Note: the PDK is modified. The flow below ran on ASAP7 with modified .lib files, in which the cells' delays, pin capacitances and power were randomly rescaled. The results are therefore not those of the original ASAP7. The other PDK files (.lef, .gds, wire RC) are unchanged.

===== config.mk =====
export PLATFORM = asap7
export DESIGN_NAME = bp_dram_dma_arbiter
export DESIGN_NICKNAME = d
export VERILOG_FILES = /design/src/rtl/bp_dram_dma_arbiter.sv
export SDC_FILE = /design/constraint.sdc
export NUM_CORES = 1
export LEC_CHECK = 0
export ABC_AREA = 1
export BUFFER_PORTS_ARGS = -buffer_cell BUFx4_ASAP7_75t_R
export CORE_AREA = 1 1 16.2 16.4
export CORNER = WC
export DETAILED_ROUTE_END_ITERATION = 8
export DIE_AREA = 0 0 17.2 17.4
export GPL_ROUTABILITY_DRIVEN = 1
export HOLD_SLACK_MARGIN = 6.0
export PLACE_DENSITY = 0.63
export SLEW_MARGIN = 20
export SYNTH_ARGS = -nofsm -noshare
export SYNTH_HDL_FRONTEND = slang
export SYNTH_SLANG_ARGS = --single-unit
export WC_NLDM_LIB_FILES = /design/modified/asap7sc7p5t_AO_RVT_SS_nldm_211120.lib /design/modified/asap7sc7p5t_INVBUF_RVT_SS_nldm_220122.lib /design/modified/asap7sc7p5t_OA_RVT_SS_nldm_211120.lib /design/modified/asap7sc7p5t_SIMPLE_RVT_SS_nldm_211120.lib /design/modified/asap7sc7p5t_SEQ_RVT_SS_nldm_220123.lib

===== constraint.sdc =====
# times in ps, capacitances in fF
create_clock -name clk_i -period 820 [get_ports clk_i]
set_clock_uncertainty 15 [all_clocks]
set_input_delay 164 -clock clk_i [delete_from_list [all_inputs] [get_ports clk_i]]
set_output_delay 164 -clock clk_i [all_outputs]
set_load 5 [all_outputs]

===== src/rtl/bp_dram_dma_arbiter.sv =====
// bp_dram_dma_arbiter: round-robin share of one bsg_cache DMA port, one transaction in flight, gated by DRAM calibration
//   upstream   : req_dma_pkt_* (packet in), req_dma_data_*_o (read data out), req_dma_data_*_i (write data in)
//   downstream : dram_dma_pkt_* (packet out), dram_dma_data_*_i (read data in), dram_dma_data_*_o (write data out)
//   status     : busy_o is high whenever a transaction owns the port
module bp_dram_dma_arbiter #(
    parameter int num_req_p       = 2,
    parameter int dma_pkt_width_p = 33,
    parameter int data_width_p    = 64,
    parameter int beats_p         = 8
) (
    input  logic                                 clk_i,
    input  logic                                 reset_i,
    input  logic                                 init_calib_complete_i,
    input  logic [num_req_p*dma_pkt_width_p-1:0] req_dma_pkt_i,
    input  logic [num_req_p-1:0]                 req_dma_pkt_v_i,
    output logic [num_req_p-1:0]                 req_dma_pkt_yumi_o,
    output logic [num_req_p*data_width_p-1:0]    req_dma_data_o,
    output logic [num_req_p-1:0]                 req_dma_data_v_o,
    input  logic [num_req_p-1:0]                 req_dma_data_ready_and_i,
    input  logic [num_req_p*data_width_p-1:0]    req_dma_data_i,
    input  logic [num_req_p-1:0]                 req_dma_data_v_i,
    output logic [num_req_p-1:0]                 req_dma_data_yumi_o,
    output logic [dma_pkt_width_p-1:0]           dram_dma_pkt_o,
    output logic                                 dram_dma_pkt_v_o,
    input  logic                                 dram_dma_pkt_yumi_i,
    input  logic [data_width_p-1:0]              dram_dma_data_i,
    input  logic                                 dram_dma_data_v_i,
    output logic                                 dram_dma_data_ready_and_o,
    output logic [data_width_p-1:0]              dram_dma_data_o,
    output logic                                 dram_dma_data_v_o,
    input  logic                                 dram_dma_data_yumi_i,
    output logic                                 busy_o
);
    localparam int iw_lp = (num_req_p > 1) ? $clog2(num_req_p) : 1;
    localparam int sw_lp = iw_lp + 1;
    localparam int cw_lp = $clog2(beats_p + 1);
    localparam logic [iw_lp-1:0] last_req_lp  = iw_lp'(num_req_p - 1);
    localparam logic [sw_lp-1:0] nreq_lp      = sw_lp'(num_req_p);
    localparam logic [cw_lp-1:0] last_beat_lp = cw_lp'(beats_p - 1);
    typedef enum logic [1:0] {IDLE, PKT, WDATA, RDATA} state_e;
    state_e                     state_q, state_d;
    logic [iw_lp-1:0]           gnt_q, gnt_d, rr_q, rr_d, pick, cand, rr_next;
    logic [sw_lp-1:0]           sum;
    logic [cw_lp-1:0]           beat_q, beat_d;
    logic                       found, live, w_hs, r_hs, last;
    logic [dma_pkt_width_p-1:0] gnt_pkt;
    // first valid requester at or after rr_q, searching upward with wrap
    always_comb begin
        pick  = rr_q;
        found = 1'b0;
        sum   = '0;
        cand  = '0;
        for (int i = 0; i < num_req_p; i++) begin
            sum  = {1'b0, rr_q} + sw_lp'(i);
            cand = (sum >= nreq_lp) ? iw_lp'(sum - nreq_lp) : iw_lp'(sum);
            if (!found && req_dma_pkt_v_i[cand]) begin
                pick  = cand;
                found = 1'b1;
            end
        end
    end
    assign gnt_pkt         = req_dma_pkt_i[gnt_q*dma_pkt_width_p +: dma_pkt_width_p];
    assign dram_dma_pkt_o  = gnt_pkt;
    assign dram_dma_data_o = req_dma_data_i[gnt_q*data_width_p +: data_width_p];
    assign req_dma_data_o  = {num_req_p{dram_dma_data_i}};
    assign rr_next         = (gnt_q == last_req_lp) ? '0 : gnt_q + 1'b1;
    assign last            = beat_q == last_beat_lp;
    // every handshake is suppressed while reset is held so an abandoned transaction leaks nothing
    assign live            = !reset_i;
    assign busy_o          = live && state_q != IDLE;
    assign w_hs            = live && state_q == WDATA && dram_dma_data_yumi_i;
    assign r_hs            = dram_dma_data_ready_and_o && dram_dma_data_v_i;
    always_comb begin
        req_dma_pkt_yumi_o             = '0;
        req_dma_data_v_o               = '0;
        req_dma_data_yumi_o            = '0;
        dram_dma_pkt_v_o               = live && state_q == PKT;
        dram_dma_data_v_o              = live && state_q == WDATA && req_dma_data_v_i[gnt_q];
        dram_dma_data_ready_and_o      = live && state_q == RDATA && req_dma_data_ready_and_i[gnt_q];
        req_dma_pkt_yumi_o[gnt_q]      = dram_dma_pkt_v_o && dram_dma_pkt_yumi_i;
        req_dma_data_yumi_o[gnt_q]     = w_hs;
        req_dma_data_v_o[gnt_q]        = live && state_q == RDATA && dram_dma_data_v_i;
    end
    always_comb begin
        state_d = state_q;
        gnt_d   = gnt_q;
        rr_d    = rr_q;
        beat_d  = beat_q;
        case (state_q)
            IDLE: if (init_calib_complete_i && found) begin
                gnt_d   = pick;
                state_d = PKT;
            end
            PKT: if (dram_dma_pkt_yumi_i) begin
                state_d = gnt_pkt[dma_pkt_width_p-1] ? WDATA : RDATA;
                beat_d  = '0;
            end
            default: if (w_hs || r_hs) begin
                beat_d = beat_q + 1'b1;
                if (last) begin
                    state_d = IDLE;
                    rr_d    = rr_next;
                end
            end
        endcase
    end
    always_ff @(posedge clk_i) begin
        if (reset_i) begin
            state_q <= IDLE;
            gnt_q   <= '0;
            rr_q    <= '0;
            beat_q  <= '0;
        end else begin
            state_q <= state_d;
            gnt_q   <= gnt_d;
            rr_q    <= rr_d;
            beat_q  <= beat_d;
        end
    end
    // a granted requester must keep its packet valid until the controller takes it
    assert property (@(posedge clk_i) disable iff (reset_i) (state_q == PKT) |-> req_dma_pkt_v_i[gnt_q]);
endmodule


===== asap7_excerpts/config.mk =====
# Excerpt of asap7/config.mk
# The design's config.mk overrides what is set with ?=.
export DONT_USE_CELLS          = *x1p*_ASAP7* *xp*_ASAP7*
export DONT_USE_CELLS          += SDF* ICG*
export PLACE_DENSITY ?= 0.60
export MIN_ROUTING_LAYER       ?= M2
export MIN_CLK_ROUTING_LAYER   ?= M4
export MAX_ROUTING_LAYER       ?= M7

===== asap7_excerpts/tech.lef =====
# Excerpt of asap7/lef/asap7_tech_1x_201209.lef
LAYER M2
  TYPE ROUTING ;
  DIRECTION HORIZONTAL ;
  WIDTH 0.018 ;
  PITCH 0.045 0.036 ;
END M2
LAYER M3
  TYPE ROUTING ;
  DIRECTION VERTICAL ;
  PITCH 0.036 ;
  WIDTH 0.018 ;
END M3
LAYER M4
  TYPE ROUTING ;
  DIRECTION HORIZONTAL ;
  PITCH 0.048 ;
  WIDTH 0.024 ;
END M4
LAYER M5
  TYPE ROUTING ;
  DIRECTION VERTICAL ;
  PITCH 0.048 ;
  WIDTH 0.024 ;
END M5
LAYER M6
  TYPE ROUTING ;
  DIRECTION HORIZONTAL ;
  PITCH 0.064 ;
  WIDTH 0.032 ;
END M6
LAYER M7
  TYPE ROUTING ;
  DIRECTION VERTICAL ;
  PITCH 0.064 ;
  WIDTH 0.032 ;
  TYPE ROUTING ;
  DIRECTION VERTICAL ;
END M7
# Excerpt of asap7/lef/asap7sc7p5t_28_R_1x_220121a.lef
SITE asap7sc7p5t
  CLASS CORE ;
  SIZE 0.054 BY 0.270 ;
END asap7sc7p5t

===== asap7_excerpts/setRC.tcl =====
# Excerpt of asap7/setRC.tcl
# Resistance in kohm and capacitance in fF, per um of wire. Final timing uses extracted values instead.
set_layer_rc -layer M2 -resistance 4.62311E-02 -capacitance 1.84542E-01
set_layer_rc -layer M3 -resistance 3.63251E-02 -capacitance 1.53955E-01
set_layer_rc -layer M4 -resistance 2.03083E-02 -capacitance 1.89434E-01
set_layer_rc -layer M5 -resistance 1.93005E-02 -capacitance 1.71593E-01
set_layer_rc -layer M6 -resistance 1.18619E-02 -capacitance 1.76146E-01
set_layer_rc -layer M7 -resistance 1.25311E-02 -capacitance 1.47030E-01
set_wire_rc -signal -resistance 3.23151E-02 -capacitance 1.73323E-01
set_wire_rc -clock -resistance 5.13971E-02 -capacitance 1.44549E-01

===== asap7_excerpts/modified/cells.lib =====
/* Modified .lib (not the original ASAP7 values) */
/* An excerpt, not the whole library; the values are the modified ones that the flow read. It holds,
   for a selection of cell families, the type with the most instances after synthesis (run 1). Some
   cells of the worst setup path after synthesis (run 1) are included. Delay tables are given for
   some arcs of that path, cut to the rows and columns near its slews and loads. Of an arc's
   conditions, only those that set its delay on the path are kept. Further tables are examples, with
   their first few index points only. All files have the units and conditions of the first.
   Everything else is left out. */
/* /design/modified/asap7sc7p5t_AO_RVT_SS_nldm_211120.lib (modified) */
library (asap7sc7p5t_AO_RVT_SS_nldm_211120) {
  delay_model : table_lookup;
  capacitive_load_unit (1,ff);
  leakage_power_unit : "1pW";
  time_unit : "1ps";
  voltage_unit : "1V";
  input_threshold_pct_fall : 50;
  input_threshold_pct_rise : 50;
  nom_voltage : 0.63;
  output_threshold_pct_fall : 50;
  output_threshold_pct_rise : 50;
  slew_lower_threshold_pct_fall : 10;
  slew_lower_threshold_pct_rise : 10;
  slew_upper_threshold_pct_fall : 90;
  slew_upper_threshold_pct_rise : 90;
  lu_table_template (delay_template_7x7_x1) {
    variable_1 : input_net_transition;
    variable_2 : total_output_net_capacitance;
  }
  power_lut_template (power_template_7x7_x1) {
    variable_1 : input_transition_time;
    variable_2 : total_output_net_capacitance;
  }
  cell (AO21x1_ASAP7_75t_R) {
    area : 0.08748;
    leakage_power () {
      value : 2521;
    }
    pin (Y) {
      direction : output;
      function : "(A1 * A2) + (B)";
      timing () {
        related_pin : "B";
        timing_sense : positive_unate;
        timing_type : combinational;
        when : "(!A1 * A2)";
        cell_fall (delay_template_7x7_x1) {
          index_1 ("10, 20, 40");
          index_2 ("0.72, 1.44");
          values ( \
            "62.5085, 71.382", \
            "67.0093, 75.9049", \
            "76.0462, 84.9464" \
          );
        }
      }
      internal_power () {
        related_pin : "B";
        when : "(!A1 * !A2)";
        rise_power (power_template_7x7_x1) {
          index_1 ("5, 10");
          index_2 ("0.72, 1.44");
          values ( \
            "0.0949525, 0.0980674", \
            "0.0922021, 0.0954375" \
          );
        }
      }
    }
    pin (A1) {
      direction : input;
      capacitance : 0.391025;
      rise_capacitance : 0.391025;
      fall_capacitance : 0.385366;
    }
    pin (A2) {
      direction : input;
      capacitance : 0.401472;
      rise_capacitance : 0.401291;
      fall_capacitance : 0.401472;
    }
    pin (B) {
      direction : input;
      capacitance : 0.402147;
      rise_capacitance : 0.399259;
      fall_capacitance : 0.402147;
    }
  }
}
/* /design/modified/asap7sc7p5t_INVBUF_RVT_SS_nldm_220122.lib (modified) */
library (asap7sc7p5t_INVBUF_RVT_SS_nldm_211120) {
  lu_table_template (delay_template_7x7_x1) {
    variable_1 : input_net_transition;
    variable_2 : total_output_net_capacitance;
  }
  power_lut_template (power_template_7x7_x1) {
    variable_1 : input_transition_time;
    variable_2 : total_output_net_capacitance;
  }
  cell (BUFx12f_ASAP7_75t_R) {
    area : 0.26244;
    pin (Y) {
      direction : output;
      function : "A";
      timing () {
        related_pin : "A";
        timing_sense : positive_unate;
        timing_type : combinational;
        cell_fall (delay_template_7x7_x1) {
          index_1 ("20, 40, 80");
          index_2 ("5.76, 11.52");
          values ( \
            "45.9137, 51.4134", \
            "56.7302, 62.3561", \
            "72.4705, 78.3983" \
          );
        }
      }
    }
    pin (A) {
      direction : input;
      capacitance : 1.78415;
      rise_capacitance : 1.78415;
      fall_capacitance : 1.78335;
    }
  }
  cell (BUFx2_ASAP7_75t_R) {
    area : 0.0729;
    leakage_power () {
      value : 2640.26;
    }
    pin (Y) {
      direction : output;
      function : "A";
      internal_power () {
        related_pin : "A";
        rise_power (power_template_7x7_x1) {
          index_1 ("5, 10, 20");
          index_2 ("1.44, 2.88");
          values ( \
            "0.161582, 0.168942", \
            "0.159348, 0.166461", \
            "0.154434, 0.160461" \
          );
        }
      }
    }
    pin (A) {
      direction : input;
      capacitance : 0.41533;
      rise_capacitance : 0.41533;
      fall_capacitance : 0.415227;
    }
  }
  cell (BUFx4f_ASAP7_75t_R) {
    area : 0.11664;
    pin (Y) {
      direction : output;
      function : "A";
      timing () {
        related_pin : "A";
        timing_sense : positive_unate;
        timing_type : combinational;
        cell_fall (delay_template_7x7_x1) {
          index_1 ("20, 40");
          index_2 ("5.76, 11.52, 23.04");
          values ( \
            "56.8969, 69.2422, 92.0848", \
            "67.9323, 80.2686, 102.854" \
          );
        }
      }
    }
    pin (A) {
      direction : input;
      capacitance : 0.777862;
      rise_capacitance : 0.777862;
      fall_capacitance : 0.77721;
    }
  }
  cell (BUFx6f_ASAP7_75t_R) {
    area : 0.1458;
    pin (Y) {
      direction : output;
      function : "A";
      timing () {
        related_pin : "A";
        timing_sense : positive_unate;
        timing_type : combinational;
        cell_fall (delay_template_7x7_x1) {
          index_1 ("20, 40, 80");
          index_2 ("2.88, 5.76, 11.52, 23.04");
          values ( \
            "45.517, 50.8642, 59.7842, 75.5766", \
            "56.3883, 61.772, 70.6453, 86.3813", \
            "72.3967, 78.1852, 87.5879, 103.687" \
          );
        }
      }
    }
    pin (A) {
      direction : input;
      capacitance : 0.917777;
      rise_capacitance : 0.917777;
      fall_capacitance : 0.916776;
    }
  }
  cell (INVx1_ASAP7_75t_R) {
    area : 0.04374;
    leakage_power () {
      value : 1421.39;
    }
    pin (Y) {
      direction : output;
      function : "!A";
      timing () {
        related_pin : "A";
        timing_sense : negative_unate;
        timing_type : combinational;
        cell_fall (delay_template_7x7_x1) {
          index_1 ("20, 40");
          index_2 ("0.72, 1.44");
          values ( \
            "19.8487, 25.7222", \
            "26.7647, 35.0649" \
          );
        }
      }
    }
    pin (A) {
      direction : input;
      capacitance : 0.439862;
      rise_capacitance : 0.439862;
      fall_capacitance : 0.439365;
    }
  }
}
/* /design/modified/asap7sc7p5t_OA_RVT_SS_nldm_211120.lib (modified) */
library (asap7sc7p5t_OA_RVT_SS_nldm_211120) {
  lu_table_template (delay_template_7x7_x1) {
    variable_1 : input_net_transition;
    variable_2 : total_output_net_capacitance;
  }
  cell (OAI21x1_ASAP7_75t_R) {
    area : 0.11664;
    leakage_power () {
      value : 4314.81;
    }
    pin (Y) {
      direction : output;
      function : "(!A1 * !A2) + (!B)";
      timing () {
        related_pin : "A1";
        timing_sense : negative_unate;
        timing_type : combinational;
        cell_rise (delay_template_7x7_x1) {
          index_1 ("5, 10");
          index_2 ("0.72, 1.44");
          values ( \
            "21.9125, 28.693", \
            "23.9582, 30.7065" \
          );
        }
      }
    }
    pin (A1) {
      direction : input;
      capacitance : 0.791745;
      rise_capacitance : 0.791745;
      fall_capacitance : 0.78423;
    }
    pin (A2) {
      direction : input;
      capacitance : 0.673263;
      rise_capacitance : 0.673263;
      fall_capacitance : 0.671824;
    }
    pin (B) {
      direction : input;
      capacitance : 0.899021;
      rise_capacitance : 0.898313;
      fall_capacitance : 0.899021;
    }
  }
}
/* /design/modified/asap7sc7p5t_SIMPLE_RVT_SS_nldm_211120.lib (modified) */
library (asap7sc7p5t_SIMPLE_RVT_SS_nldm_211120) {
  lu_table_template (delay_template_7x7_x1) {
    variable_1 : input_net_transition;
    variable_2 : total_output_net_capacitance;
  }
  power_lut_template (power_template_7x7_x1) {
    variable_1 : input_transition_time;
    variable_2 : total_output_net_capacitance;
  }
  cell (MAJx2_ASAP7_75t_R) {
    area : 0.13122;
    leakage_power () {
      value : 4708.64;
    }
    pin (Y) {
      direction : output;
      function : "(A * B) + (A * C) + (B * C)";
      timing () {
        related_pin : "A";
        timing_sense : positive_unate;
        timing_type : combinational;
        cell_rise (delay_template_7x7_x1) {
          index_1 ("5, 10, 20");
          index_2 ("1.44, 2.88, 5.76");
          values ( \
            "54.2241, 64.2951, 81.7353", \
            "56.8325, 66.8755, 84.3369", \
            "62.2996, 72.3205, 89.7487" \
          );
        }
      }
    }
    pin (A) {
      direction : input;
      capacitance : 0.455822;
      rise_capacitance : 0.455587;
      fall_capacitance : 0.455822;
    }
    pin (B) {
      direction : input;
      capacitance : 0.857909;
      rise_capacitance : 0.851021;
      fall_capacitance : 0.857909;
    }
    pin (C) {
      direction : input;
      capacitance : 0.723749;
      rise_capacitance : 0.723749;
      fall_capacitance : 0.722349;
    }
  }
  cell (NAND2x1_ASAP7_75t_R) {
    area : 0.08748;
    leakage_power () {
      value : 1570.65;
    }
    pin (Y) {
      direction : output;
      function : "(!A) + (!B)";
      timing () {
        related_pin : "A";
        timing_sense : negative_unate;
        timing_type : combinational;
        cell_rise (delay_template_7x7_x1) {
          index_1 ("40, 80");
          index_2 ("0.72, 1.44, 2.88");
          values ( \
            "27.0473, 32.5429, 42.1174", \
            "36.5192, 44.0199, 56.3233" \
          );
        }
      }
      internal_power () {
        related_pin : "B";
        rise_power (power_template_7x7_x1) {
          index_1 ("5, 10");
          index_2 ("0.72, 1.44, 2.88");
          values ( \
            "0.257024, 0.265064, 0.270912", \
            "0.246468, 0.256535, 0.263507" \
          );
        }
      }
    }
    pin (A) {
      direction : input;
      capacitance : 0.795413;
      rise_capacitance : 0.795413;
      fall_capacitance : 0.767481;
    }
    pin (B) {
      direction : input;
      capacitance : 0.795022;
      rise_capacitance : 0.794943;
      fall_capacitance : 0.795022;
    }
  }
  cell (NOR2x1_ASAP7_75t_R) {
    area : 0.08748;
    leakage_power () {
      value : 2177.57;
    }
    pin (Y) {
      direction : output;
      function : "(!A * !B)";
      timing () {
        related_pin : "A";
        timing_sense : negative_unate;
        timing_type : combinational;
        cell_rise (delay_template_7x7_x1) {
          index_1 ("5, 10, 20");
          index_2 ("0.72, 1.44");
          values ( \
            "22.0326, 29.3798", \
            "24.6113, 32.013", \
            "29.0755, 36.5324" \
          );
        }
      }
    }
    pin (A) {
      direction : input;
      capacitance : 1.00602;
      rise_capacitance : 0.977008;
      fall_capacitance : 1.00602;
    }
    pin (B) {
      direction : input;
      capacitance : 1.02255;
      rise_capacitance : 1.02255;
      fall_capacitance : 1.02071;
    }
  }
  cell (OR3x1_ASAP7_75t_R) {
    area : 0.08748;
    leakage_power () {
      value : 1646.38;
    }
    pin (Y) {
      direction : output;
      function : "(A) + (B) + (C)";
      timing () {
        related_pin : "A";
        timing_sense : positive_unate;
        timing_type : combinational;
        cell_rise (delay_template_7x7_x1) {
          index_1 ("5, 10");
          index_2 ("0.72, 1.44, 2.88");
          values ( \
            "35.4215, 44.395, 61.5901", \
            "38.6326, 47.6503, 64.9264" \
          );
        }
      }
    }
    pin (A) {
      direction : input;
      capacitance : 0.472294;
      rise_capacitance : 0.472294;
      fall_capacitance : 0.471658;
    }
    pin (B) {
      direction : input;
      capacitance : 0.439377;
      rise_capacitance : 0.433706;
      fall_capacitance : 0.439377;
    }
    pin (C) {
      direction : input;
      capacitance : 0.439825;
      rise_capacitance : 0.432141;
      fall_capacitance : 0.439825;
    }
  }
}
/* /design/modified/asap7sc7p5t_SEQ_RVT_SS_nldm_220123.lib (modified) */
library (asap7sc7p5t_SEQ_RVT_SS_nldm_220123) {
  lu_table_template (delay_template_7x7) {
    variable_1 : input_net_transition;
    variable_2 : total_output_net_capacitance;
  }
  cell (DFFHQNx1_ASAP7_75t_R) {
    area : 0.2916;
    leakage_power () {
      value : 7020.58;
    }
    pin (QN) {
      direction : output;
      function : "IQN";
      timing () {
        related_pin : "CLK";
        timing_sense : non_unate;
        timing_type : rising_edge;
        cell_fall (delay_template_7x7) {
          index_1 ("5, 10");
          index_2 ("0.72, 1.44");
          values ( \
            "91.0052, 101.972", \
            "93.3982, 104.359" \
          );
        }
      }
    }
    pin (CLK) {
      direction : input;
      capacitance : 0.330512;
      rise_capacitance : 0.33046;
      fall_capacitance : 0.330512;
    }
    pin (D) {
      direction : input;
      capacitance : 0.388297;
      rise_capacitance : 0.388297;
      fall_capacitance : 0.383806;
    }
    ff (IQN,IQNN) {
      clocked_on : "CLK";
      next_state : "!D";
    }
  }
}

# results with the modified .lib
# Word level (Yosys, flattened, before mapping)
# Index checks and enable logic that the tools add are counted.
[totals]
reg_bits = 8
in_bits = 270
out_inout_bits = 235
word_cells = 81
[classes]
add_sub_neg = 5
mul = 1
n_lt_le_gt_ge = 6
n_eq_ne = 6
n_shift = 2
n_mux = 26
n_bitwise = 5
reduce_logical = 26
[ops]
columns = ["cell", "count"]
rows = [
  ["variable part select 128 x 8 -> 64 bit", 1],
  ["variable part select 66 x 8 -> 33 bit", 1],
  ["two-way mux 1 bit", 17],
  ["logical AND 1 bit", 13],
  ["two-way mux 2 bit", 4],
  ["two-way mux 4 bit", 2],
  ["case mux 4 bit (2 select lines)", 1],
  ["multiplier 1 x 6 -> 7 bit, second input constant", 1],
  ["bitwise AND 2 bit", 3],
  ["< comparator 1 x 2 -> 1 bit, second input constant", 3],
  ["AND reduction 3 bit", 2],
  ["nonzero test 3 bit", 2],
  ["adder 4 x 1 -> 4 bit, second input constant", 1],
  ["equality test 2 bit, second input constant", 2],
  ["equality test 4 x 3 -> 1 bit, second input constant", 1],
  ["!= test 2 bit, second input constant", 2],
  ["case mux 2 bit (2 select lines)", 1],
  ["AND reduction 4 bit", 1],
  ["nonzero test 2 bit", 2],
  ["adder 1 x 1 -> 2 bit, second input constant", 1],
  ["equality test 2 x 1 -> 1 bit, second input constant", 1],
  ["greater-or-equal comparator 1 x 2 -> 1 bit, second input constant", 1],
  ["greater-or-equal comparator 2 bit, second input constant", 1],
  ["logical NOT 1 bit", 2],
  ["other kinds (9)", 11],
]

# Depth between registers and ports, before layout
# Gate-level depths: netlist (run 1).
[depth]
ltp_word = 11
mapped_depth = 12
ltp_nobuf = 11

# Worst setup path before layout (run 1)
# Ideal clock, no wire load.
[synth_path]
path_type = "reg-to-output"
start = "register gnt_q"
end = "output port dram_dma_data_o[27]"
t_arrival_ps = 441.4
required_ps = 641.0
slack_ps = 199.6
path_stages_with_launch = 8
n_path_buf = 4
cell_sequence = "DFFHQNx1 BUFx6f BUFx12f BUFx4f NAND2x1 INVx1 AO21x1 BUFx3"
[synth_between]
elab_chain_len = 1
[synth_rtl]
columns = ["item", "line_no", "rtl"]
rows = [
  ["start: declaration", "42", "logic [iw_lp-1:0] gnt_q, gnt_d, rr_q, rr_d, pick, cand, rr_next;"],
  ["start signal: assignment", "115", "gnt_q <= gnt_d;"],
  ["variable part select 128 x 8 -> 64 bit", "64", "assign dram_dma_data_o = req_dma_data_i[gnt_q*data_width_p +: data_width_p];"],
  ["end: declaration", "29", "output logic [data_width_p-1:0] dram_dma_data_o,"],
]
# Every way passes these cells.

# Worst setup path in the final report (run 1)
[layout_path]
start = "register gnt_q"
end = "output port dram_dma_pkt_o[32]"
[layout_between]
elab_chain_len = 2
[layout_rtl]
columns = ["item", "line_no", "rtl"]
rows = [
  ["multiplier 1 x 6 -> 7 bit", "62", "assign gnt_pkt = req_dma_pkt_i[gnt_q*dma_pkt_width_p +: dma_pkt_width_p];"],
  ["variable part select 66 x 8 -> 33 bit", "62", ""],
  ["end: declaration", "23", "output logic [dma_pkt_width_p-1:0] dram_dma_pkt_o,"],
]
# Every way passes these cells.

# Use of the excerpt's cells after synthesis (run 1)
[synth_cell_usage]
columns = ["cell", "count", "area_um2"]
rows = [
  ["BUFx2", 224, 16.330],
  ["NAND2x1", 123, 10.760],
  ["INVx1", 121, 5.293],
  ["AO21x1", 99, 8.661],
  ["BUFx6f", 10, 1.458],
  ["OAI21x1", 10, 1.166],
  ["DFFHQNx1", 8, 2.333],
  ["OR3x1", 6, 0.525],
  ["BUFx4f", 2, 0.233],
  ["NOR2x1", 2, 0.175],
  ["BUFx12f", 1, 0.262],
  ["MAJx2", 1, 0.131],
  ["other types (10)", 41, 4.432],
  ["all cells", 648, 51.759],
]

# Cell delays on the worst setup path before layout (run 1)
# Ideal clock, no wire load.
[synth_path_start]
path_type = "reg-to-output"
launch_clock_arrival_ps = 0.0
[synth_arcs]
columns = ["cell", "pins", "edge_in_out", "in_slew_ps", "output_load_fF", "cell_delay_ps"]
rows = [
  ["DFFHQNx1", "CLK -> QN", "rise -> fall", 0.0, 0.92, 91.6],
  ["BUFx6f", "A -> Y", "fall -> fall", 43.8, 5.78, 63.4],
  ["BUFx12f", "A -> Y", "fall -> fall", 28.2, 8.88, 53.4],
  ["BUFx4f", "A -> Y", "fall -> fall", 25.0, 7.67, 63.8],
  ["NAND2x1", "A -> Y", "fall -> rise", 41.6, 0.44, 25.3],
  ["INVx1", "A -> Y", "rise -> fall", 24.6, 0.40, 18.6],
  ["AO21x1", "B -> Y", "fall -> fall", 16.8, 0.48, 62.6],
  ["BUFx3", "A -> Y", "fall -> fall", 26.1, 5.00, 62.8],
]
[synth_path_end]
t_arrival_ps = 441.4
required_ps = 641.0
slack_ps = 199.6

# results with the modified .lib
==> results of run 1 <==
[area by class of cell]
cell class                      instances  area [um^2]
Inverter                              133         6.09
Timing Repair Buffer                  319         32.9
Multi-Input combinational cell        257         23.9
Sequential cell                         8         2.36
Tap cell                              112         3.27
Fill cell                            1041          161
Clock buffer                            4        0.379
[registers in the layout (all words and copies together), names as in the netlist]
signal	flops
beat_q	4
state_q	2
gnt_q	1
rr_q	1
[per-stage QoR]
step / instance area [um^2] / power [mW]
after detailed placement: 68.3 / 0.232
final: 68.9 / 0.240
after global placement: 68.3 / 0.232
after floorplan: 51.8 / 0.208
after global routing: 68.9 / 0.249
after CTS: 68.8 / 0.241
[repair_timing]
item                       CTS  global route
setup endpoints to repair   29            44
pin swaps                    0             0
gates resized for setup      6             1
hold buffers                 0             0
[worst paths after layout]
check / end / slack (ps) / cells after the start
setup reg to reg: beat_q[2]$_SDFFE_PP0P_ / 202 / 12
hold reg to reg: beat_q[3]$_SDFFE_PP0P_ / 120 / 3
hold / removal: beat_q[3]$_SDFFE_PP0P_ / 120 / 3
setup / recovery: dram_dma_pkt_o[32] / 16 / 5
[Yosys cell counts, types with 3 or more instances]
master | instances | share of area
NAND2x1 | 123 | 0.21
AO21x1 | 99 | 0.17
NAND2x2 | 4 | 0.011
NAND3x1 | 8 | 0.025
INVx1 | 121 | 0.10
OR3x1 | 6 | 0.010
INVx3 | 3 | 0.0042
BUFx2 | 224 | 0.32
DFFHQNx1 | 8 | 0.045
INVx2 | 8 | 0.0090
BUFx3 | 13 | 0.022
BUFx6f | 10 | 0.028
OAI21x1 | 10 | 0.023
[logic make-up (layout without fill, tap and decap cells)]
group | Yosys count | count (layout)
buffers and inverters | 383 | 456
AND/OR/NAND/NOR | 146 | 146
adder cells (fa/ha/maj) | 1 | 1
flip-flops | 8 | 8
AO/OA/AOI/OAI | 110 | 110
[power by group]
part / leakage [nW] / total (mW) / switching [mW] / internal (mW)
Combinational: 1290 / 0.206 / 0.0963 / 0.109
Sequential: 48.7 / 0.0233 / 0.00186 / 0.0213
Clock: 8.25 / 0.00984 / 0.00277 / 0.00707
[critical path: stages (launching register included)]
cell,delay [ps]
DFFHQNx3,174
BUFx6f,102
NAND2x1,37
INVx1,23
AO21x1,77
BUFx4,93
[per-layer routing]
metal,up-vias,share of wire,track usage
M1,1831,-,-
M7,-,0,0
M2,2067,0.33,0.134
M4,288,0.20,0.0523
M5,122,0.12,0.0312
M6,8,0.053,0.0371
M3,405,0.30,0.0846
==> flow_summary.toml, run 1 <==
[run]
drv_cap = 0

[critical_path]
timing_worst_setup_path_type = "flip-flop to output port"
critical_path.reg2reg.startpoint = "gnt_q$_SDFFE_PP0P_"
crit_required_ps = 641
cp_data_arrival_time_ps = 625
setup.worst_path.start_class = "flip-flop"
end_kind = "output port"
setup.worst_path.start = "gnt_q$_SDFFE_PP0P_"
critPathMaxFanout = 30

[synthesis]
mapped_nets = 918
ys_ff_latch = 8
synth_cell_types = 22
post_synth_and_or_nand_nor_area_fraction = 0.268
ys.warnings.count = 1
synth-adder-area-share = 0.00254
synthesis.area_per_instance_um2 = 0.0799
ys_dominant_reg_cell = "DFFHQNx1"
dominant_combinational_cell_family_by_area_after_synthesis = "buffers and inverters"
asyncSetResetFlopFracSynth = 0
seq_area_frac_synth = 0.0451
syn-cell-area_um2 = 51.8
synthesized_instance_count = 648
synth_compound_gate_area_share = 0.192
synth_xor_xnor_area_share = 0

[timing]
fin_setup_tns_ps = 0
fmax_mhz = 1240
fin_crit_ps = 804
max-slew-margin-rel = 0.562
worst-slew-pin-transition_ps = 140
post-route-period-util = 0.980
rsz_0062_raised_after_global_routing = "true"
post-route-worst-setup-slack_ps = 16.2
final.hold.worst_slack_ps = 120
final-setup-viol-count = 0
final_max_slew_viol_count = 0
hold_viol_final = 0

[clock_tree]
numCtsBuffers = 3
clockRootBuffer = "BUFx4"
clock_tree.buffer_depth = 2
tritoncts_num_sinks = 8
post-cts-setup-buffer-count = 0
htree_num_levels = 1
clk_latency_ps = 108
tritoncts = "done"
clk_pin_slew_ps = 31

[place]
dpl.cell_count = 829
io_buffer_count = 312
placement.setup.worst_slack_ps = 92.1
place.gp.congestion = 0.586
dp_hpwl_um = 1490

[route]
route.detailed.drc = 0
detail_route.iter0.violations = 53
drt_pre_antenna_iters = 3
wl_per_cell_um = 2.04
total_routed_wirelength_um = 1700
detailroute.wirelength.m3_um = 507
length_of_routed_wiring_on_m2_um = 564
ratio_of_routed_vias_to_standard_cells = 5.67
m4_length_um = 332
antenna_left = 0
vias = 4721

[die]
fp-row-count = 56
chipWidth_um = 17.2
core-area_um2 = 229
floorplan.initialDensity = 0.226
dieArea_um2 = 299
die_height_um = 17.4
ioPinCount = 505

[status]
result_of_the_run = "completed"

[power]
power_density_nw_per_um2 = 3480
p_leak_nw = 1350
ir_worst_vdd_mv = 1.00

[final_layout]
non_filler_instance_count_after_layout = 833
final_common_cell = "BUFx4"
postLayoutCoreUtil = 0.300
area.growth.synth_to_final_pct = 33.1
antennaDiodeCount = 0
fin_nets = 992
share_of_final_layout_standard_cells_stronger_than_drive_strength_1 = 0.477
layout.cells.most_common_list = "BUFx4, NAND2x1, INVx1"

[min_path]
type_of_the_tightest_min_delay_check = "flip-flop to flip-flop"
hold_start = "beat_q[3]$_SDFFE_PP0P_"

[grt]
grt_start_max_net_pins = 56
global_route.usage.total = 0.0641
total_congestion_overflow_after_global_routing = 0
via_count_of_the_first_global_routing_pass = 4438
grt_pass1_wl_um = 2460
Power figures use the tool's default switching activity.
==> run 2, diff against run 1 <==
Settings changed: PLACE_DENSITY 0.63 to 0.61.
# results with the modified .lib
==> flow_summary.toml, run 2 (synthesized netlist as in run 1, its figures left out) <==
[status]
result_of_the_run = "finished with violations"
violations = "negative setup slack"

[timing]
fin_crit_ps = 823
hold_viol_final = 0
final_max_slew_viol_count = 0
post-route-period-util = 1.00
fin_setup_tns_ps = -2.74
fmax_mhz = 1220
worst-slew-pin-transition_ps = 168
rsz_0062_raised_after_global_routing = "true"
final-setup-viol-count = 1
post-route-worst-setup-slack_ps = -2.74
max-slew-margin-rel = 0.475

[power]
p_leak_nw = 1400
power_density_nw_per_um2 = 3510
ir_worst_vdd_mv = 1.18
internal-power_mw = 0.142
power.switching_fraction = 0.415
switchingPower_mw = 0.102
total_power_mw = 0.246
combPwrFrac = 0.863
pwr-share-seq = 0.097
fraction_of_power_consumed_by_the_clock_network = 0.040

[clock_tree]
htree_num_levels = 1
clock_tree.buffer_depth = 2
numCtsBuffers = 3
clockRootBuffer = "BUFx4"
clk_latency_ps = 108
tritoncts = "done"
cts_hold_buf = 0
clk_pin_slew_ps = 31
tritoncts_num_sinks = 8

[die]
dieArea_um2 = 299
ioPinCount = 505
core-area_um2 = 229
die_height_um = 17.4
floorplan.initialDensity = 0.226
chipWidth_um = 17.2
fp-row-count = 56

[critical_path]
depth_of_the_worst_register_to_register_path = 13
cp_data_arrival_time_ps = 644
crit_end = "dram_dma_data_o[5]"
end_kind = "output port"
timing_worst_setup_path_type = "flip-flop to output port"
reg2reg_slack_ps = 159
crit_required_ps = 641
critPathMaxFanout = 45
worstReg2RegEnd = "beat_q[2]$_SDFFE_PP0P_"
setup.worst_path.start_class = "flip-flop"
critical_path.reg2reg.startpoint = "gnt_q$_SDFFE_PP0P_"
setup.worst_path.start = "gnt_q$_SDFFE_PP0P_"

[final_layout]
fill_cells = 1122
largest_register_ff_count = 4
final_common_cell = "BUFx4"
reg_top3 = "beat_q (4), state_q (2)"
layout.cells.most_common_list = "BUFx4, NAND2x1, INVx1"
area.growth.synth_to_final_pct = 35.1
antennaDiodeCount = 0
postLayoutCoreUtil = 0.305
fin_nets = 997
non_filler_instance_count_after_layout = 838
share_of_final_layout_standard_cells_stronger_than_drive_strength_1 = 0.481
register_with_the_most_flip_flops = "beat_q"

[grt]
total_congestion_overflow_after_global_routing = 0
via_count_of_the_first_global_routing_pass = 4486
global_route.usage.total = 0.0629
grt_start_max_net_pins = 46
grt_pass1_wl_um = 2430

[route]
detailroute.wirelength.m3_um = 535
wl_per_cell_um = 2.02
length_of_routed_wiring_on_m2_um = 543
route.detailed.drc = 0
total_routed_wirelength_um = 1690
ratio_of_routed_vias_to_standard_cells = 5.55
vias = 4648
detail_route.iter0.violations = 61
drt_pre_antenna_iters = 3
antenna_left = 0
m4_length_um = 294

[place]
dp_hpwl_um = 1440
io_buffer_count = 312
place.gp.congestion = 0.560
dpl.cell_count = 827

[min_path]
whs_path_depth = 3
type_of_the_tightest_min_delay_check = "flip-flop to flip-flop"

[run]
drv_cap = 0
-- run 2: changes by cell type in the layout (fill, tap and decap cells not counted), sizes merged --
cell / previous run / this run
INV: 133 / 134
BUF: 323 / 327
-- run 2: how the worst min path moves through the flow --
stage	startpoint	to	slack, ps
after floorplan	beat_q[3]$_SDFFE_PP0P_	beat_q[3]$_SDFFE_PP0P_	112
after global routing	beat_q[2]$_SDFFE_PP0P_	beat_q[2]$_SDFFE_PP0P_	126
final	beat_q[2]$_SDFFE_PP0P_	beat_q[2]$_SDFFE_PP0P_	121
after global placement	beat_q[2]$_SDFFE_PP0P_	beat_q[2]$_SDFFE_PP0P_	119
after detailed placement	beat_q[3]$_SDFFE_PP0P_	beat_q[3]$_SDFFE_PP0P_	119
after CTS	beat_q[2]$_SDFFE_PP0P_	beat_q[2]$_SDFFE_PP0P_	121
-- run 2: per-layer routing --
layer / GRT usage / part of all wire
M5: 0.0341 / 0.13
M4: 0.0455 / 0.17
M6: 0.0394 / 0.060
M7: 0 / 0
M3: 0.0882 / 0.32
M2: 0.126 / 0.32
-- run 2: power by group through the flow --
stage | sequential (mW) | clock, mW | combinational, mW
5_1_grt | 0.0240 | 0.0105 | 0.220
3_5_place_dp | 0.0248 | 0 | 0.207
4_1_cts | 0.0244 | 0.0102 | 0.212
2_1_floorplan | 0.0221 | 0 | 0.186
6_report | 0.0238 | 0.00992 | 0.212
3_3_place_gp | 0.0249 | 0 | 0.204
-- run 2: area by class of cell --
cell class | count | area (um^2) | share of cell area
Timing Repair Buffer | 323 | 33.8 | 0.483
Multi-Input combinational cell | 257 | 23.9 | 0.342
Inverter | 133 | 6.12 | 0.0876
Tap cell | 112 | 3.27 | 0.0467
Sequential cell | 8 | 2.36 | 0.0338
Clock buffer | 4 | 0.379 | 0.00542
Timing Repair inverter | 1 | 0.0875 | 0.00125
-- run 2: repair_timing --
item / 4_1_cts / 5_1_grt
gates cloned: 2 / 0
gates resized for setup: 6 / 2
setup buffers: 4 / 1
endpoints found under the setup margin: 44 / 62
-- run 2: stage by stage --
step,instance area [um^2],hold WS (ps),setup WS (ps)
global route,69.9,126,-15.9
CTS,69.7,121,-0.808
finish,69.9,121,-2.74
floorplan,51.8,112,200
global placement,67.9,119,113
detailed placement,68.5,119,72.4
-- run 2: critical path, stage by stage, from the launching register on --
cell and delay, ps:
DFFHQNx3 183, BUFx12f 90, NAND2x1 45, INVx1 27, AO21x1 68, BUFx4 82
==> run 3, diff against run 2 <==
Settings changed: ABC_AREA 1 to default, CORE_AREA 1 1 16.2 16.4 to 1 1 16.6 16.8, DIE_AREA 0 0 17.2 17.4 to 0 0 17.6 17.8, PLACE_DENSITY 0.61 to 0.57.
Clock period 820 ps to 714 ps, I/O delays scaled along.
# results with the modified .lib
==> flow_summary.toml, run 3 <==
[status]
result_of_the_run = "finished with violations"
violations = "negative setup slack"

[synthesis]
ys.warnings.count = 1
synth_largest_type_area_fraction = 0.413
synth_commonest_cells = "BUFx2, AO21x1, AND2x2"
mapped_nets = 795
yosysTopAreaCell = "BUFx2"
ys_ff_latch = 8
most_numerous_cell_in_the_yosys_netlist = "BUFx2"
ys_dominant_reg_cell = "DFFHQNx1"
asyncSetResetFlopFracSynth = 0
seq_area_frac_synth = 0.0526
synth.area.top_cells = "BUFx2, AO21x1, AND2x2"
synth_cell_types = 25
synthesis.area_per_instance_um2 = 0.0845
syn-cell-area_um2 = 44.3
synthesized_instance_count = 525

[critical_path]
crit_required_ps = 556
setup.worst_path.start_class = "flip-flop"
critPathMaxFanout = 8
end_kind = "output port"
timing_worst_setup_path_type = "flip-flop to output port"
cp_data_arrival_time_ps = 621
setup.worst_path.start = "gnt_q$_SDFFE_PP0P_"
critical_path.reg2reg.startpoint = "gnt_q$_SDFFE_PP0P_"

[route]
route.detailed.drc = 0
detail_route.iter0.violations = 53
drt_pre_antenna_iters = 3
detailroute.wirelength.m3_um = 565
total_routed_wirelength_um = 1660
m4_length_um = 320
wl_per_cell_um = 2.28
antenna_left = 0
ratio_of_routed_vias_to_standard_cells = 5.81
vias = 4221
length_of_routed_wiring_on_m2_um = 533

[timing]
final-setup-viol-count = 100
post-route-worst-setup-slack_ps = -64.9
post-route-period-util = 1.09
fin_crit_ps = 779
rsz_0062_raised_after_global_routing = "true"
final_max_slew_viol_count = 0
max-slew-margin-rel = 0.669
worst-slew-pin-transition_ps = 106
final.hold.worst_slack_ps = 88.6
fmax_mhz = 1280
hold_viol_final = 0

[die]
ioPinCount = 505
floorplan.initialDensity = 0.182
fp-row-count = 58
core-area_um2 = 244
dieArea_um2 = 313
die_height_um = 17.8
chipWidth_um = 17.6

[power]
total_power_mw = 0.207
power_density_nw_per_um2 = 3050
ir_worst_vdd_mv = 0.893
p_leak_nw = 1630

[final_layout]
reg_top3 = "beat_q (4), state_q (2)"
share_of_final_layout_standard_cells_stronger_than_drive_strength_1 = 0.757
register_with_the_most_flip_flops = "beat_q"
fill_cells = 1121
largest_register_ff_count = 4
area.growth.synth_to_final_pct = 53.2
non_filler_instance_count_after_layout = 726
final_common_cell = "BUFx4"
antennaDiodeCount = 0
fin_nets = 881
layout.cells.most_common_list = "BUFx4, AO21x1, AND2x2"

[grt]
grt_start_max_net_pins = 54
via_count_of_the_first_global_routing_pass = 4082
total_congestion_overflow_after_global_routing = 0
grt_pass1_wl_um = 2310
global_route.usage.total = 0.0575

[place]
io_buffer_count = 312
place.gp.congestion = 0.569
placement.setup.worst_slack_ps = 20.8
dp_hpwl_um = 1330
dpl.cell_count = 704

[run]
drv_cap = 0

[min_path]
type_of_the_tightest_min_delay_check = "flip-flop to flip-flop"
hold_start = "beat_q[3]$_SDFFE_PP0P_"

[clock_tree]
cts_hold_buf = 0
clk_latency_ps = 107
clockRootBuffer = "BUFx4"
clk_pin_slew_ps = 30
tritoncts = "done"
numCtsBuffers = 3
clock_tree.buffer_depth = 2
htree_num_levels = 1
tritoncts_num_sinks = 8
run 3: cell types whose count changed after synthesis, moves of 27 or more:
cell,delta
AND2x2,+105
NAND2x1,-119
BUFx2,+27
INVx1,-112
run 3: cell families (layout without fill, tap and decap cells):
logic type             count (synthesis)  after routing  synth area share
buffers and inverters                267            352             0.437
AND/OR/NAND/NOR                      126            126             0.255
AO/OA/AOI/OAI                        124            124             0.256
flip-flops                             8              8            0.0526
run 3: layout make-up:
class	count	area, um^2	area share
Tap cell	116	3.38	0.0498
Timing Repair Buffer	338	38.3	0.564
Multi-Input combinational cell	250	23.0	0.338
Sequential cell	8	2.36	0.0348
Inverter	10	0.525	0.00773
Clock buffer	4	0.379	0.00558
run 3: worst paths after layout:
path / to / slack [ps] / cells past startpoint
worst max-delay path: dram_dma_data_ready_and_o / -65 / 6
worst min-delay path: beat_q[3]$_SDFFE_PP0P_ / 89 / 1
worst max register to register: state_q[0]$_SDFFE_PP0P_ / 4 / 8
worst min register to register: beat_q[3]$_SDFFE_PP0P_ / 89 / 1
run 3: report_power, final:
| part | internal, mW | switching [mW] | total [mW] |
|---|---|---|---|
| clock | 0.00811 | 0.00291 | 0.0110 |
| combinational | 0.105 | 0.0644 | 0.171 |
| sequential | 0.0232 | 0.00142 | 0.0247 |
run 3: critical path: stages (launching register included):
cell      delay (ps)
DFFHQNx3         158
BUFx12f           77
INVx5             35
AOI21x1           43
OR4x1            114
INVx1             32
BUFx6f            55
run 3: stage by stage:
step,area [um^2],TNS (ps),utilization
3_5_place_dp,61.6,0,0.253
2_1_floorplan,44.3,0,-
4_1_cts,66.6,-5481,0.273
6_report,67.9,-4867,0.279
5_1_grt,67.9,-7179,0.279
3_3_place_gp,61.6,0,0.253
run 3: what timing repair did:
item,in CTS,in global routing
endpoints found under the setup margin,104,106
pin swaps,2,7
cloned,5,0
setup buffers,4,9
resized for setup,134,18
run 3: layer usage:
| metal | vias up | GRT usage | share of wire |
|---|---|---|---|
| M6 | 4 | 0.0261 | 0.041 |
| M2 | 1829 | 0.119 | 0.32 |
| M5 | 107 | 0.0282 | 0.10 |
| M1 | 1625 | - | - |
| M7 | - | 0 | 0 |
| M4 | 249 | 0.0396 | 0.19 |
| M3 | 407 | 0.0872 | 0.34 |
